## src/rtl/hqm_aw_rf_pg_seq.sv

```systemverilog
// Power-gate sequencer for one power-gated RF/SRAM wrapper.
// Walks pwr_enable_b, isolation and ip_reset_b through an ordered power-up
// and power-down. It waits on the chain acknowledge and keeps functional
// access off until the memory is powered, de-isolated and out of reset.
module hqm_aw_rf_pg_seq #(
  parameter int unsigned ISO_SETTLE  = 4,
  parameter int unsigned RST_HOLD    = 8,
  parameter int unsigned PWR_TIMEOUT = 255
) (
  input  logic clk,
  input  logic rst,
  input  logic pwr_req,
  input  logic mem_active,
  input  logic pwr_enable_b_ack,
  input  logic err_clr,
  output logic pwr_enable_b,
  output logic pgcb_isol_en,
  output logic ip_reset_b,
  output logic access_en,
  output logic pwr_on,
  output logic busy,
  output logic timeout_err
);

  localparam int unsigned MAX_AB = (ISO_SETTLE > RST_HOLD) ? ISO_SETTLE : RST_HOLD;
  localparam int unsigned MAX_T  = (MAX_AB > PWR_TIMEOUT) ? MAX_AB : PWR_TIMEOUT;
  localparam int unsigned CNT_W  = $clog2(MAX_T + 1);

  // Last counter value spent in a timed state; the exit happens on the following edge.
  localparam logic [CNT_W-1:0] ISO_LAST = CNT_W'(ISO_SETTLE - 1);
  localparam logic [CNT_W-1:0] RST_LAST = CNT_W'(RST_HOLD - 1);
  localparam logic [CNT_W-1:0] TO_LAST  = CNT_W'(PWR_TIMEOUT - 1);
  localparam logic [CNT_W-1:0] CNT_SAT  = {CNT_W{1'b1}};

  typedef enum logic [2:0] {
    ST_OFF     = 3'd0,
    ST_UP_WAIT = 3'd1,
    ST_ISO_REL = 3'd2,
    ST_RST_REL = 3'd3,
    ST_ON      = 3'd4,
    ST_QUIESCE = 3'd5,
    ST_ISO_SET = 3'd6,
    ST_DN_WAIT = 3'd7
  } state_t;

  state_t           state_q, state_d;
  logic [CNT_W-1:0] cnt_q, cnt_d;
  logic             pwr_enable_b_q, pwr_enable_b_d;
  logic             isol_q, isol_d;
  logic             ip_reset_b_q, ip_reset_b_d;
  logic             access_en_q, access_en_d;
  logic             pwr_on_q, pwr_on_d;
  logic             busy_q, busy_d;
  logic             timeout_err_q, timeout_err_d;
  logic             set_err;

  // Next state, counter, sticky error and next-state-decoded outputs.
  always_comb begin
    state_d        = state_q;
    set_err        = 1'b0;
    pwr_enable_b_d = 1'b1;
    isol_d         = 1'b1;
    ip_reset_b_d   = 1'b0;
    access_en_d    = 1'b0;
    pwr_on_d       = 1'b0;
    busy_d         = 1'b1;

    case (state_q)
      ST_OFF:     if (pwr_req) state_d = ST_UP_WAIT;
      ST_UP_WAIT: begin
        if (!pwr_enable_b_ack) begin
          state_d = ST_ISO_REL;
        end else if (cnt_q == TO_LAST) begin
          set_err = 1'b1;
          state_d = ST_DN_WAIT;
        end
      end
      ST_ISO_REL: if (cnt_q == ISO_LAST) state_d = ST_RST_REL;
      ST_RST_REL: if (cnt_q == RST_LAST) state_d = ST_ON;
      ST_ON:      if (!pwr_req) state_d = ST_QUIESCE;
      ST_QUIESCE: if (!mem_active) state_d = ST_ISO_SET;
      ST_ISO_SET: if (cnt_q == ISO_LAST) state_d = ST_DN_WAIT;
      ST_DN_WAIT: begin
        if (pwr_enable_b_ack) begin
          state_d = ST_OFF;
        end else if (cnt_q == TO_LAST) begin
          set_err = 1'b1;
          state_d = ST_OFF;
        end
      end
      default:    state_d = ST_OFF;
    endcase

    // Counter restarts on every state entry and saturates otherwise.
    if (state_d != state_q) begin
      cnt_d = '0;
    end else if (cnt_q == CNT_SAT) begin
      cnt_d = cnt_q;
    end else begin
      cnt_d = cnt_q + CNT_W'(1);
    end

    // A new timeout wins over a simultaneous clear.
    timeout_err_d = set_err | (timeout_err_q & ~err_clr);

    // Outputs follow the state being entered so they change on the entry edge.
    case (state_d)
      ST_OFF:     busy_d = 1'b0;
      ST_UP_WAIT: pwr_enable_b_d = 1'b0;
      ST_ISO_REL: begin
        pwr_enable_b_d = 1'b0;
        isol_d         = 1'b0;
      end
      ST_RST_REL: begin
        pwr_enable_b_d = 1'b0;
        isol_d         = 1'b0;
        ip_reset_b_d   = 1'b1;
      end
      ST_ON: begin
        pwr_enable_b_d = 1'b0;
        isol_d         = 1'b0;
        ip_reset_b_d   = 1'b1;
        access_en_d    = 1'b1;
        pwr_on_d       = 1'b1;
        busy_d         = 1'b0;
      end
      ST_QUIESCE: begin
        pwr_enable_b_d = 1'b0;
        isol_d         = 1'b0;
        ip_reset_b_d   = 1'b1;
      end
      ST_ISO_SET: pwr_enable_b_d = 1'b0;
      default:    ;
    endcase
  end

  // State, counter and output registers with synchronous reset.
  always_ff @(posedge clk) begin
    if (rst) begin
      state_q        <= ST_OFF;
      cnt_q          <= '0;
      pwr_enable_b_q <= 1'b1;
      isol_q         <= 1'b1;
      ip_reset_b_q   <= 1'b0;
      access_en_q    <= 1'b0;
      pwr_on_q       <= 1'b0;
      busy_q         <= 1'b0;
      timeout_err_q  <= 1'b0;
    end else begin
      state_q        <= state_d;
      cnt_q          <= cnt_d;
      pwr_enable_b_q <= pwr_enable_b_d;
      isol_q         <= isol_d;
      ip_reset_b_q   <= ip_reset_b_d;
      access_en_q    <= access_en_d;
      pwr_on_q       <= pwr_on_d;
      busy_q         <= busy_d;
      timeout_err_q  <= timeout_err_d;
    end
  end

  assign pwr_enable_b = pwr_enable_b_q;
  assign pgcb_isol_en = isol_q;
  assign ip_reset_b   = ip_reset_b_q;
  assign access_en    = access_en_q;
  assign pwr_on       = pwr_on_q;
  assign busy         = busy_q;
  assign timeout_err  = timeout_err_q;

endmodule

```

## config.mk

```make
export PLATFORM = ihp-sg13g2
export DESIGN_NAME = hqm_aw_rf_pg_seq
export DESIGN_NICKNAME = d
export VERILOG_FILES = /design/src/rtl/hqm_aw_rf_pg_seq.sv
export SDC_FILE = /design/constraint.sdc
export NUM_CORES = 1
export LEC_CHECK = 0
export ABC_CLOCK_PERIOD_IN_PS = 2250
export BUFFER_PORTS_ARGS = -buffer_cell sg13g2_buf_2
export CAP_MARGIN = 20
export CORE_AREA = 30 30 93 96
export DETAILED_ROUTE_END_ITERATION = 8
export DIE_AREA = 0 0 123 126
export MAX_ROUTING_LAYER = Metal4
export PLACE_DENSITY = 0.68
export SLEW_MARGIN = 25
export SYNTH_ARGS = -nofsm -noshare
export SYNTH_HDL_FRONTEND = slang
export SYNTH_SLANG_ARGS = --single-unit
```

## constraint.sdc

```tcl
create_clock -name clk -period 2.25 [get_ports clk]
set_input_delay 0.225 -clock clk [delete_from_list [all_inputs] [get_ports clk]]
set_output_delay 0.225 -clock clk [all_outputs]
set_load 0.1 [all_outputs]
```

Yosys cells after proc, flatten, opt, wreduce, memory -nomap -nowiden
Index checks and enable logic that the tools add are counted.
{"block": "classes", "n_addsub": 1, "n_eq_ne": 18, "mux": 20, "bitwise": 3, "reduce_logical": 7}
{"op": "$mux 3", "count": 10}
{"op": "$pmux 3 s8", "count": 1}
{"op": "$eq 3x3->1 const B", "count": 7}
{"op": "$eq 8x8->1 const B", "count": 2}
{"op": "$eq 3x2->1 const B", "count": 4}
{"op": "$add 8x1->8 const B", "count": 1}
{"op": "$eq 8x2->1 const B", "count": 1}
{"op": "$eq 8x3->1 const B", "count": 1}
{"op": "$mux 1", "count": 8}
{"op": "$eq 3x1->1 const B", "count": 2}
{"op": "$logic_not 3->1", "count": 2}
{"op": "$reduce_or 6->1", "count": 1}
{"op": "$reduce_or 2->1", "count": 2}
{"op": "$reduce_or 4->1", "count": 1}
{"op": "$ne 3x3->1", "count": 1}
{"op": "$reduce_or 3->1", "count": 1}
{"op": "$pmux 1 s2", "count": 1}
{"op": "$and 1x1->1", "count": 1}
{"op": "$not 1->1", "count": 1}
{"op": "$or 1x1->1", "count": 1}
{"block": "word_totals", "regBits": 17, "in_bits": 6, "out_inout_bits": 7, "elab_cells": 57}

Longest topological paths before layout
Gate-level depths: netlist (run 1).
{"block": "logic_depth", "word_depth": 7, "mapped_depth": 7, "ltp_nobuf": 6}

Worst setup path after synthesis (run 1)
OpenSTA, ideal clock, no wires.
{"block": "synth_path", "path_kind": "flip-flop to flip-flop", "from": "register cnt_q[6]", "to": "register isol_q, in the netlist pgcb_isol_en", "setup_ps": 122, "t_arrival_ps": 1116, "t_required_ps": 2128, "slack_ps": 1012, "stages_incl_launch_ff": 7, "path_buffers": 0, "synth_period_minus_slack_ps": 1238, "path_cell_list": "dfrbpq_1 > and4_1 > nand3_1 > a21o_1 > o21ai_1 > xnor2_1 > nand2b_1"}
{"block": "synth_between", "elab_chain_cells": 7}
{"item": "start, declared", "line_no": "47", "source": "logic [CNT_W-1:0] cnt_q, cnt_d;"}
{"item": "start signal, assigned", "line_no": "151", "source": "cnt_q <= cnt_d;"}
{"item": "$eq 8x8->1", "line_no": "73, 86"}
{"item": "$mux 3, on equally long branches", "line_no": "86, 73"}
{"item": "$mux 3, on equally long branches", "line_no": "84, 71"}
{"item": "$pmux 3 s8 *", "line_no": "68", "source": "case (state_q)"}
{"item": "$eq 3x3->1 / $eq 3x2->1 (equally long branches)", "line_no": "107", "source": "case (state_d)"}
{"item": "$reduce_or 4->1 (no source line) *"}
{"item": "$mux 1 *", "line_no": "107"}
{"item": "end signal, assigned", "line_no": "153", "source": "isol_q <= isol_d;"}
{"item": "end, declared", "line_no": "49", "source": "logic isol_q, isol_d;"}
Mark *: on every way between the ends. The rest lies on a longest branch, timed or not.
A chain may end at the register's enable or synchronous reset.

Final worst setup path (run 1)
{"block": "layout_path", "from": "register cnt_q[6]", "to": "register ip_reset_b_q, in the netlist ip_reset_b"}
{"block": "layout_between", "elab_chain_cells": 7}
{"item": "$eq 8x8->1", "line_no": "73, 86"}
{"item": "$mux 3, on equally long branches", "line_no": "86, 73"}
{"item": "$mux 3, on equally long branches", "line_no": "84, 71"}
{"item": "$pmux 3 s8 *", "line_no": "68"}
{"item": "$eq 3x3->1 / $eq 3x2->1 (equally long branches)", "line_no": "107"}
{"item": "$reduce_or 3->1 (no source line) *"}
{"item": "$mux 1 *", "line_no": "107"}
{"item": "end signal, assigned", "line_no": "154", "source": "ip_reset_b_q <= ip_reset_b_d;"}
{"item": "end, declared", "line_no": "50", "source": "logic ip_reset_b_q, ip_reset_b_d;"}
Marked as above.

==> flow_summary_export.csv, run 1 <==
group,metric,value,unit
timing,fmax,666,MHz
power,p_switching,172,uW
cells_and_area,area_growth_syn_to_layout,14.6,%
floorplan,die_h,126,um
timing,period_minus_slack,1500,ps
timing,fin_worst_skew,11.5,ps
cells_and_area,drive_above_1_share,11.9,%
grt,overflow,0,
clocking,cts_tree,"done",
cells_and_area,fin_util,52.9,%
yosys,synthTopCellsByArea,"dfrbpq_1, nor2_1, a221oi_1, a21oi_1, nand2b_1",
floorplan,core,0.00401,sq mm
worst_setup_path,critPathLaunchType,"register",
cells_and_area,nets,164,
route,drtIter0Drc,114,
worst_setup_path,worstPathMaxFanout,8,
min_path,min_path_cells,2,
cells_and_area,n_fill_cell,244,
grt,grt_first_pass_wirelength,5.25,mm
floorplan,nWellTaps,0,
timing,setup_violations,0,
grt,grt_start_max_net_pins,9,
clocking,post-cts-setup-buffer-count,0,
route,drc,0,
route,via_per_inst,5.72,
clocking,root_buffer,"buf_2",
timing,hold_viol,0,
timing,tns,0,ps
grt,grt_antenna_before_repair,0,
clocking,hold_buffers,0,
timing,slew_headroom,87.4,%
worst_setup_path,criticalPathCategory,"register to register",
clocking,clk_pin_slew,60,ps
yosys,syn-cell-area,0.00185,sq mm
worst_setup_path,end_kind,"register",
power,peakVddDrop,3370,uV
worst_setup_path,crit_required,2320,ps
min_path,min_to,"state_q[0]",
yosys,yosys.area_share.simple,34.6,%
yosys,synth-compound-area-share,14.6,%
power,clkPwrFrac,16.5,%
power,p_sw_share,24.5,%
yosys,synth_most_common_cell,"dfrbpq_1",
yosys,syn_inst,125,
cells_and_area,antenna_cells,0,
timing,drv_fanout,0,
yosys,synth_top_area_share,45.0,%
route,drtPass1Iterations,4,
floorplan,die_x,123,um
route,ant_nets,0,
clocking,cts_sinks,17,
timing,post-route-period-util,66.8,%
worst_setup_path,regToRegSetupSlack,750,ps
yosys,yosysTopAreaCell,"dfrbpq_1",
yosys,synth_cell_types,27,
timing,hold-worst-slack,178,ps
grt,grt_pass1_vias,865,
power,p_seq_share,63.9,%
yosys,synth_comb_area_leader,"simple AND/OR/NAND/NOR gates",
min_path,hold_path_class,"primary input to register",
yosys,ys.warnings.count,1,
worst_setup_path,reg2reg_depth,6,
yosys,seq_area_frac_synth,45.0,%
power,power.internal,531,uW
floorplan,die-area,0.0155,sq mm
min_path,worstHoldStart,"rst",
power,comb_power_share,19.6,%
floorplan,row_count,17,
power,p_leak,123,nW
outcome,status,"finished clean",
clocking,insertion_delay,190,ps
floorplan,num_io_pins,13,
worst_setup_path,worstReg2RegEnd,"ip_reset_b",
yosys,yosys_register_bits,17,
power,power_density,331,mW/mm^2
place,place_hpwl,2.61,mm
clocking,clockBufferDepth,2,
route,routed_wl,3.24,mm
clocking,h-tree-depth,2,
timing,grt_setup_unrepaired,"no",
yosys,synth_mux_area_share,0,%
yosys,synth-xor-area-share,1.57,%
route,wl_per_cell,20.4,um
floorplan,start_util,46.2,%
place,portBuffers,12,
timing,tightest_slew,315,ps
clocking,cts_resized,0,
grt,grt.total_usage,4.16,%
yosys,syn-mean-instance-area,14.8,sq um
yosys,synth_top_cells_by_count,"dfrbpq_1, nor2_1, a21oi_1, nand2b_1, nor2b_1",
yosys,ys.flop_type,"dfrbpq_1",
clocking,cts_buffers,5,
timing,final_max_slew_viol_count,0,
worst_setup_path,r2r_start,"cnt_q[6]",
worst_setup_path,cp.arrival,1580,ps
run,maxCapViolations,0,
route,vias,909,
place,place_congestion,0.604,
-- metal layers --
metal   up-vias  wire length, um  track usage (%)
Metal1      501                -                -
Metal2      390             1920             8.40
Metal3       18             1260             4.10
Metal4        0               65                0
Metal5        -                0                -
-- cell type report --
class / instances / area, sq um / share of cell area [%]
Multi-Input combinational cell: 96 / 940 / 44.3
Sequential cell: 17 / 833 / 39.3
Tie cell: 17 / 123 / 5.82
Inverter: 6 / 32.7 / 1.54
Clock buffer: 5 / 45.4 / 2.14
Timing Repair Buffer: 15 / 131 / 6.16
Clock inverter: 3 / 16.3 / 0.770
-- cell families (layout without fill, tap and decap cells) --
group / count (synthesis) / after routing
simple gates: 69 / 69
compound gates: 25 / 25
flops: 17 / 17
buf+inv: 11 / 29
xor+xnor: 2 / 2
other cells: 1 / 17
-- metrics by stage --
step                cells  cell area [sq um]  setup WS [ps]  power (mW)
finish                159               2120            748       0.703
global route          159               2120            641       0.735
CTS                   159               2120            752       0.710
detailed placement    151               2060            768       0.594
global placement      151               2060            767       0.592
floorplan             141               1970           1010       0.563
-- power by group through the flow --
| stage | sequential [mW] | clock, mW | combinational [mW] |
|---|---|---|---|
| 2_1_floorplan | 0.491 | 0 | 0.0721 |
| 3_3_place_gp | 0.455 | 0 | 0.137 |
| 3_5_place_dp | 0.456 | 0 | 0.139 |
| 4_1_cts | 0.449 | 0.122 | 0.139 |
| 5_1_grt | 0.451 | 0.134 | 0.151 |
| 6_report | 0.449 | 0.116 | 0.138 |
-- worst max path at each step --
stage                     cells past startpoint      endpoint      from  slack [ps]
after floorplan                               6  pgcb_isol_en  cnt_q[6]        1010
after global placement                        6    ip_reset_b  cnt_q[6]         770
after detailed placement                      6    ip_reset_b  cnt_q[6]         770
after CTS                                     6    ip_reset_b  cnt_q[6]         750
after global routing                          6      cnt_q[6]  cnt_q[0]         640
final                                         6    ip_reset_b  cnt_q[6]         750
-- critical path, stage by stage (launching register included) --
cell and delay, ps:
dfrbpq_1 260, and4_1 200, nand3_1 250, a221oi_1 210
o21ai_1 200, nor4_2 170, or2_1 100
-- cell usage in the layout (no fill, tap or decap), drive strengths merged --
master / synthesis / layout
buf: 5 / 20
nor4: 3 / 3
nand3: 8 / 8
o21ai: 7 / 7
nor2b: 9 / 9
nor2: 15 / 15
dfrbpq: 17 / 17
a21o: 1 / 1
or2: 3 / 3
nand2b: 9 / 9
nor3: 4 / 4
xnor2: 2 / 2
and3: 3 / 3
and4: 3 / 3
nand4: 1 / 1
inv: 6 / 9
or4: 1 / 1
a21oi: 10 / 10
nand2: 7 / 7
a221oi: 6 / 6
and2: 2 / 2
a22oi: 1 / 1
nand3b: 1 / 1
tiehi: 1 / 17
-- state kept, by name, summed over array words and instances, names as in the netlist --
signal        count
busy              1
cnt_q             8
ip_reset_b        1
pgcb_isol_en      1
pwr_enable_b      1
pwr_on            1
state_q           3
timeout_err       1
No activity file was read; power rests on OpenSTA's default activity.
==> inputs of run 2 (changes only) <==
ABC_CLOCK_PERIOD_IN_PS = 1300   (was 2250)
PLACE_DENSITY = 0.71   (was 0.68)
clock period = 1.3 ns   (was 2.25 ns; I/O delays follow)
==> run 2 against run 1 <==
The run now ends with negative setup slack unresolved; clock skew is 1.5 ps lower; core utilization is 6.6 points higher; clock-buffer cell count stayed put; non-clock buffer count is 23 higher; setup slack worse by 750 ps; critical endpoint unchanged; largest power group unchanged.
==> flow_summary_export.csv, run 2 (synthesis gave the netlist of run 1 again) <==
group,metric,value,unit
clocking,cts_tree,"done",
timing,tightest_slew,218,ps
route,drtIter0Drc,83,
timing,grt_setup_unrepaired,"yes",
timing,hold_viol,0,
grt,grt_first_pass_wirelength,5.95,mm
outcome,failed_checks,"negative setup slack",
grt,metal3_usage,4.91,%
floorplan,core,0.00401,sq mm
floorplan,die_h,126,um
cells_and_area,final_common_cell,"buf_2",
power,power.internal,951,uW
place,place_area,0.00219,sq mm
outcome,status,"finished, violations left",
cells_and_area,antenna_cells,0,
grt,grt_busiest_layer,"Metal2",
route,via_per_inst,5.71,
power,p_seq_share,61.7,%
route,ant_nets,0,
route,wl_per_cell,20.7,um
place,portBuffers,12,
floorplan,nWellTaps,0,
timing,drv_fanout,0,
cells_and_area,fin_cells,182,
timing,fmax,769,MHz
worst_setup_path,critPathLaunchType,"register",
timing,fin_worst_skew,9.96,ps
timing,final_max_slew_viol_count,0,
place,place_congestion,0.605,
power,p_sw_share,24.8,%
timing,setup_slack,-0.180,ps
clocking,insertion_delay,190,ps
power,comb_power_share,22.4,%
timing,setup_violations,1,
power,peakVddDrop,5580,uV
cells_and_area,largest_register_ffs,8,
grt,use_metal4,0,%
route,drc,0,
grt,grt_antenna_before_repair,0,
worst_setup_path,worstPathMaxFanout,3,
cells_and_area,top_register,"cnt_q",
cells_and_area,fin_util,59.5,%
floorplan,start_util,46.2,%
clocking,cts_buffers,5,
floorplan,die-area,0.0155,sq mm
timing,period_minus_slack,1300,ps
floorplan,num_io_pins,13,
worst_setup_path,end_kind,"register",
grt,grt_pass1_vias,1000,
clocking,clockBufferDepth,2,
run,maxCapViolations,0,
worst_setup_path,criticalPathCategory,"register to register",
cells_and_area,largestRegisters,"cnt_q (8), state_q (3)",
worst_setup_path,crit_required,1370,ps
clocking,hold_buffers,0,
grt,grt.total_usage,4.64,%
cells_and_area,final_cell_area,0.00238,sq mm
cells_and_area,mostFrequentLayoutCells,"buf_2, buf_1, tiehi",
grt,grt_use_metal2,8.93,%
route,routed_wl,3.76,mm
grt,grt_start_max_net_pins,9,
clocking,root_buffer,"buf_2",
clocking,h-tree-depth,2,
worst_setup_path,cp.arrival,1370,ps
cells_and_area,drive_above_1_share,22.5,%
min_path,hold_path_class,"primary input to register",
clocking,cts_sinks,17,
route,drtPass1Iterations,4,
timing,slew_headroom,91.3,%
grt,overflow,0,
cells_and_area,area_growth_syn_to_layout,28.8,%
power,clkPwrFrac,15.9,%
route,vias,1039,
power,p_leak,109,nW
power,power_density,531,mW/mm^2
clocking,clk_pin_slew,50,ps
power,p_switching,314,uW
place,place_hpwl,2.88,mm
cells_and_area,nets,187,
floorplan,die_x,123,um
floorplan,row_count,17,
place,placed_cells,168,
timing,post-route-period-util,100,%
-- run 2: changes by cell type in the layout (fill, tap and decap cells not counted), moves of 3 or more --
cell	change
buf_1	+17
buf_2	+4
dfrbpq_1	-8
dfrbpq_2	+8
nor3_1	-3
nor3_2	+3
-- run 2: final timing paths --
| path | startpoint | endpoint | slack (ps) | cells past startpoint |
|---|---|---|---|---|
| setup / recovery | cnt_q[7] | ip_reset_b | -0.2 | 10 |
| setup reg to reg | cnt_q[7] | ip_reset_b | -0.2 | 10 |
| hold reg to reg | timeout_err | timeout_err | 320 | 2 |
| hold / removal | rst | state_q[0] | 90 | 2 |
-- run 2: power groups by stage --
stage	Sequential, mW	Clock (mW)	Combinational, mW
after floorplan	0.850	0	0.125
after global placement	0.786	0	0.250
after detailed placement	0.787	0	0.253
after CTS	0.775	0.211	0.256
after global routing	0.782	0.234	0.309
final	0.781	0.201	0.284
-- run 2: timing repair --
item | CTS | global route
gates resized for setup | 1 | 18
pin swaps | 1 | 10
setup buffers | 0 | 6
endpoints found under the setup margin | 5 | 12
cloned | 0 | 0
-- run 2: metrics by stage --
stage	hold slack, ps	total power, mW	setup slack [ps]	setup TNS, ps
global placement	285	1.04	49.2	0
detailed placement	279	1.04	-0.0677	-0.0677
floorplan	265	0.975	62.0	0
CTS	77.1	1.24	6.85	0
finish	86.0	1.27	-0.180	-0.180
global route	78.9	1.33	-73.4	-464
-- run 2: area by class of cell --
class                      count  area (sq um)
sequential                    17           847
multi-input combinational     96           991
clock inverter                 3          16.3
fill                         233          1630
inverter                       6          32.7
clock buffer                   5          45.4
timing repair buffer          38           328
tie                           17           123
-- run 2: layer usage --
| metal | wire (um) | part of all wire, % |
|---|---|---|
| Metal2 | 2210 | 59 |
| Metal3 | 1440 | 38 |
| Metal4 | 110 | 2.9 |
| Metal5 | 0 | 0 |
-- run 2: critical path, cell delays in order, from the launching register on --
cell and delay (ps):
dfrbpq_2 200, buf_1 80, nor2b_1 60, nand4_1 120, buf_1 110, buf_1 100, nor2b_1 110, a221oi_1 70
buf_2 120, nor4_2 130, or2_1 100
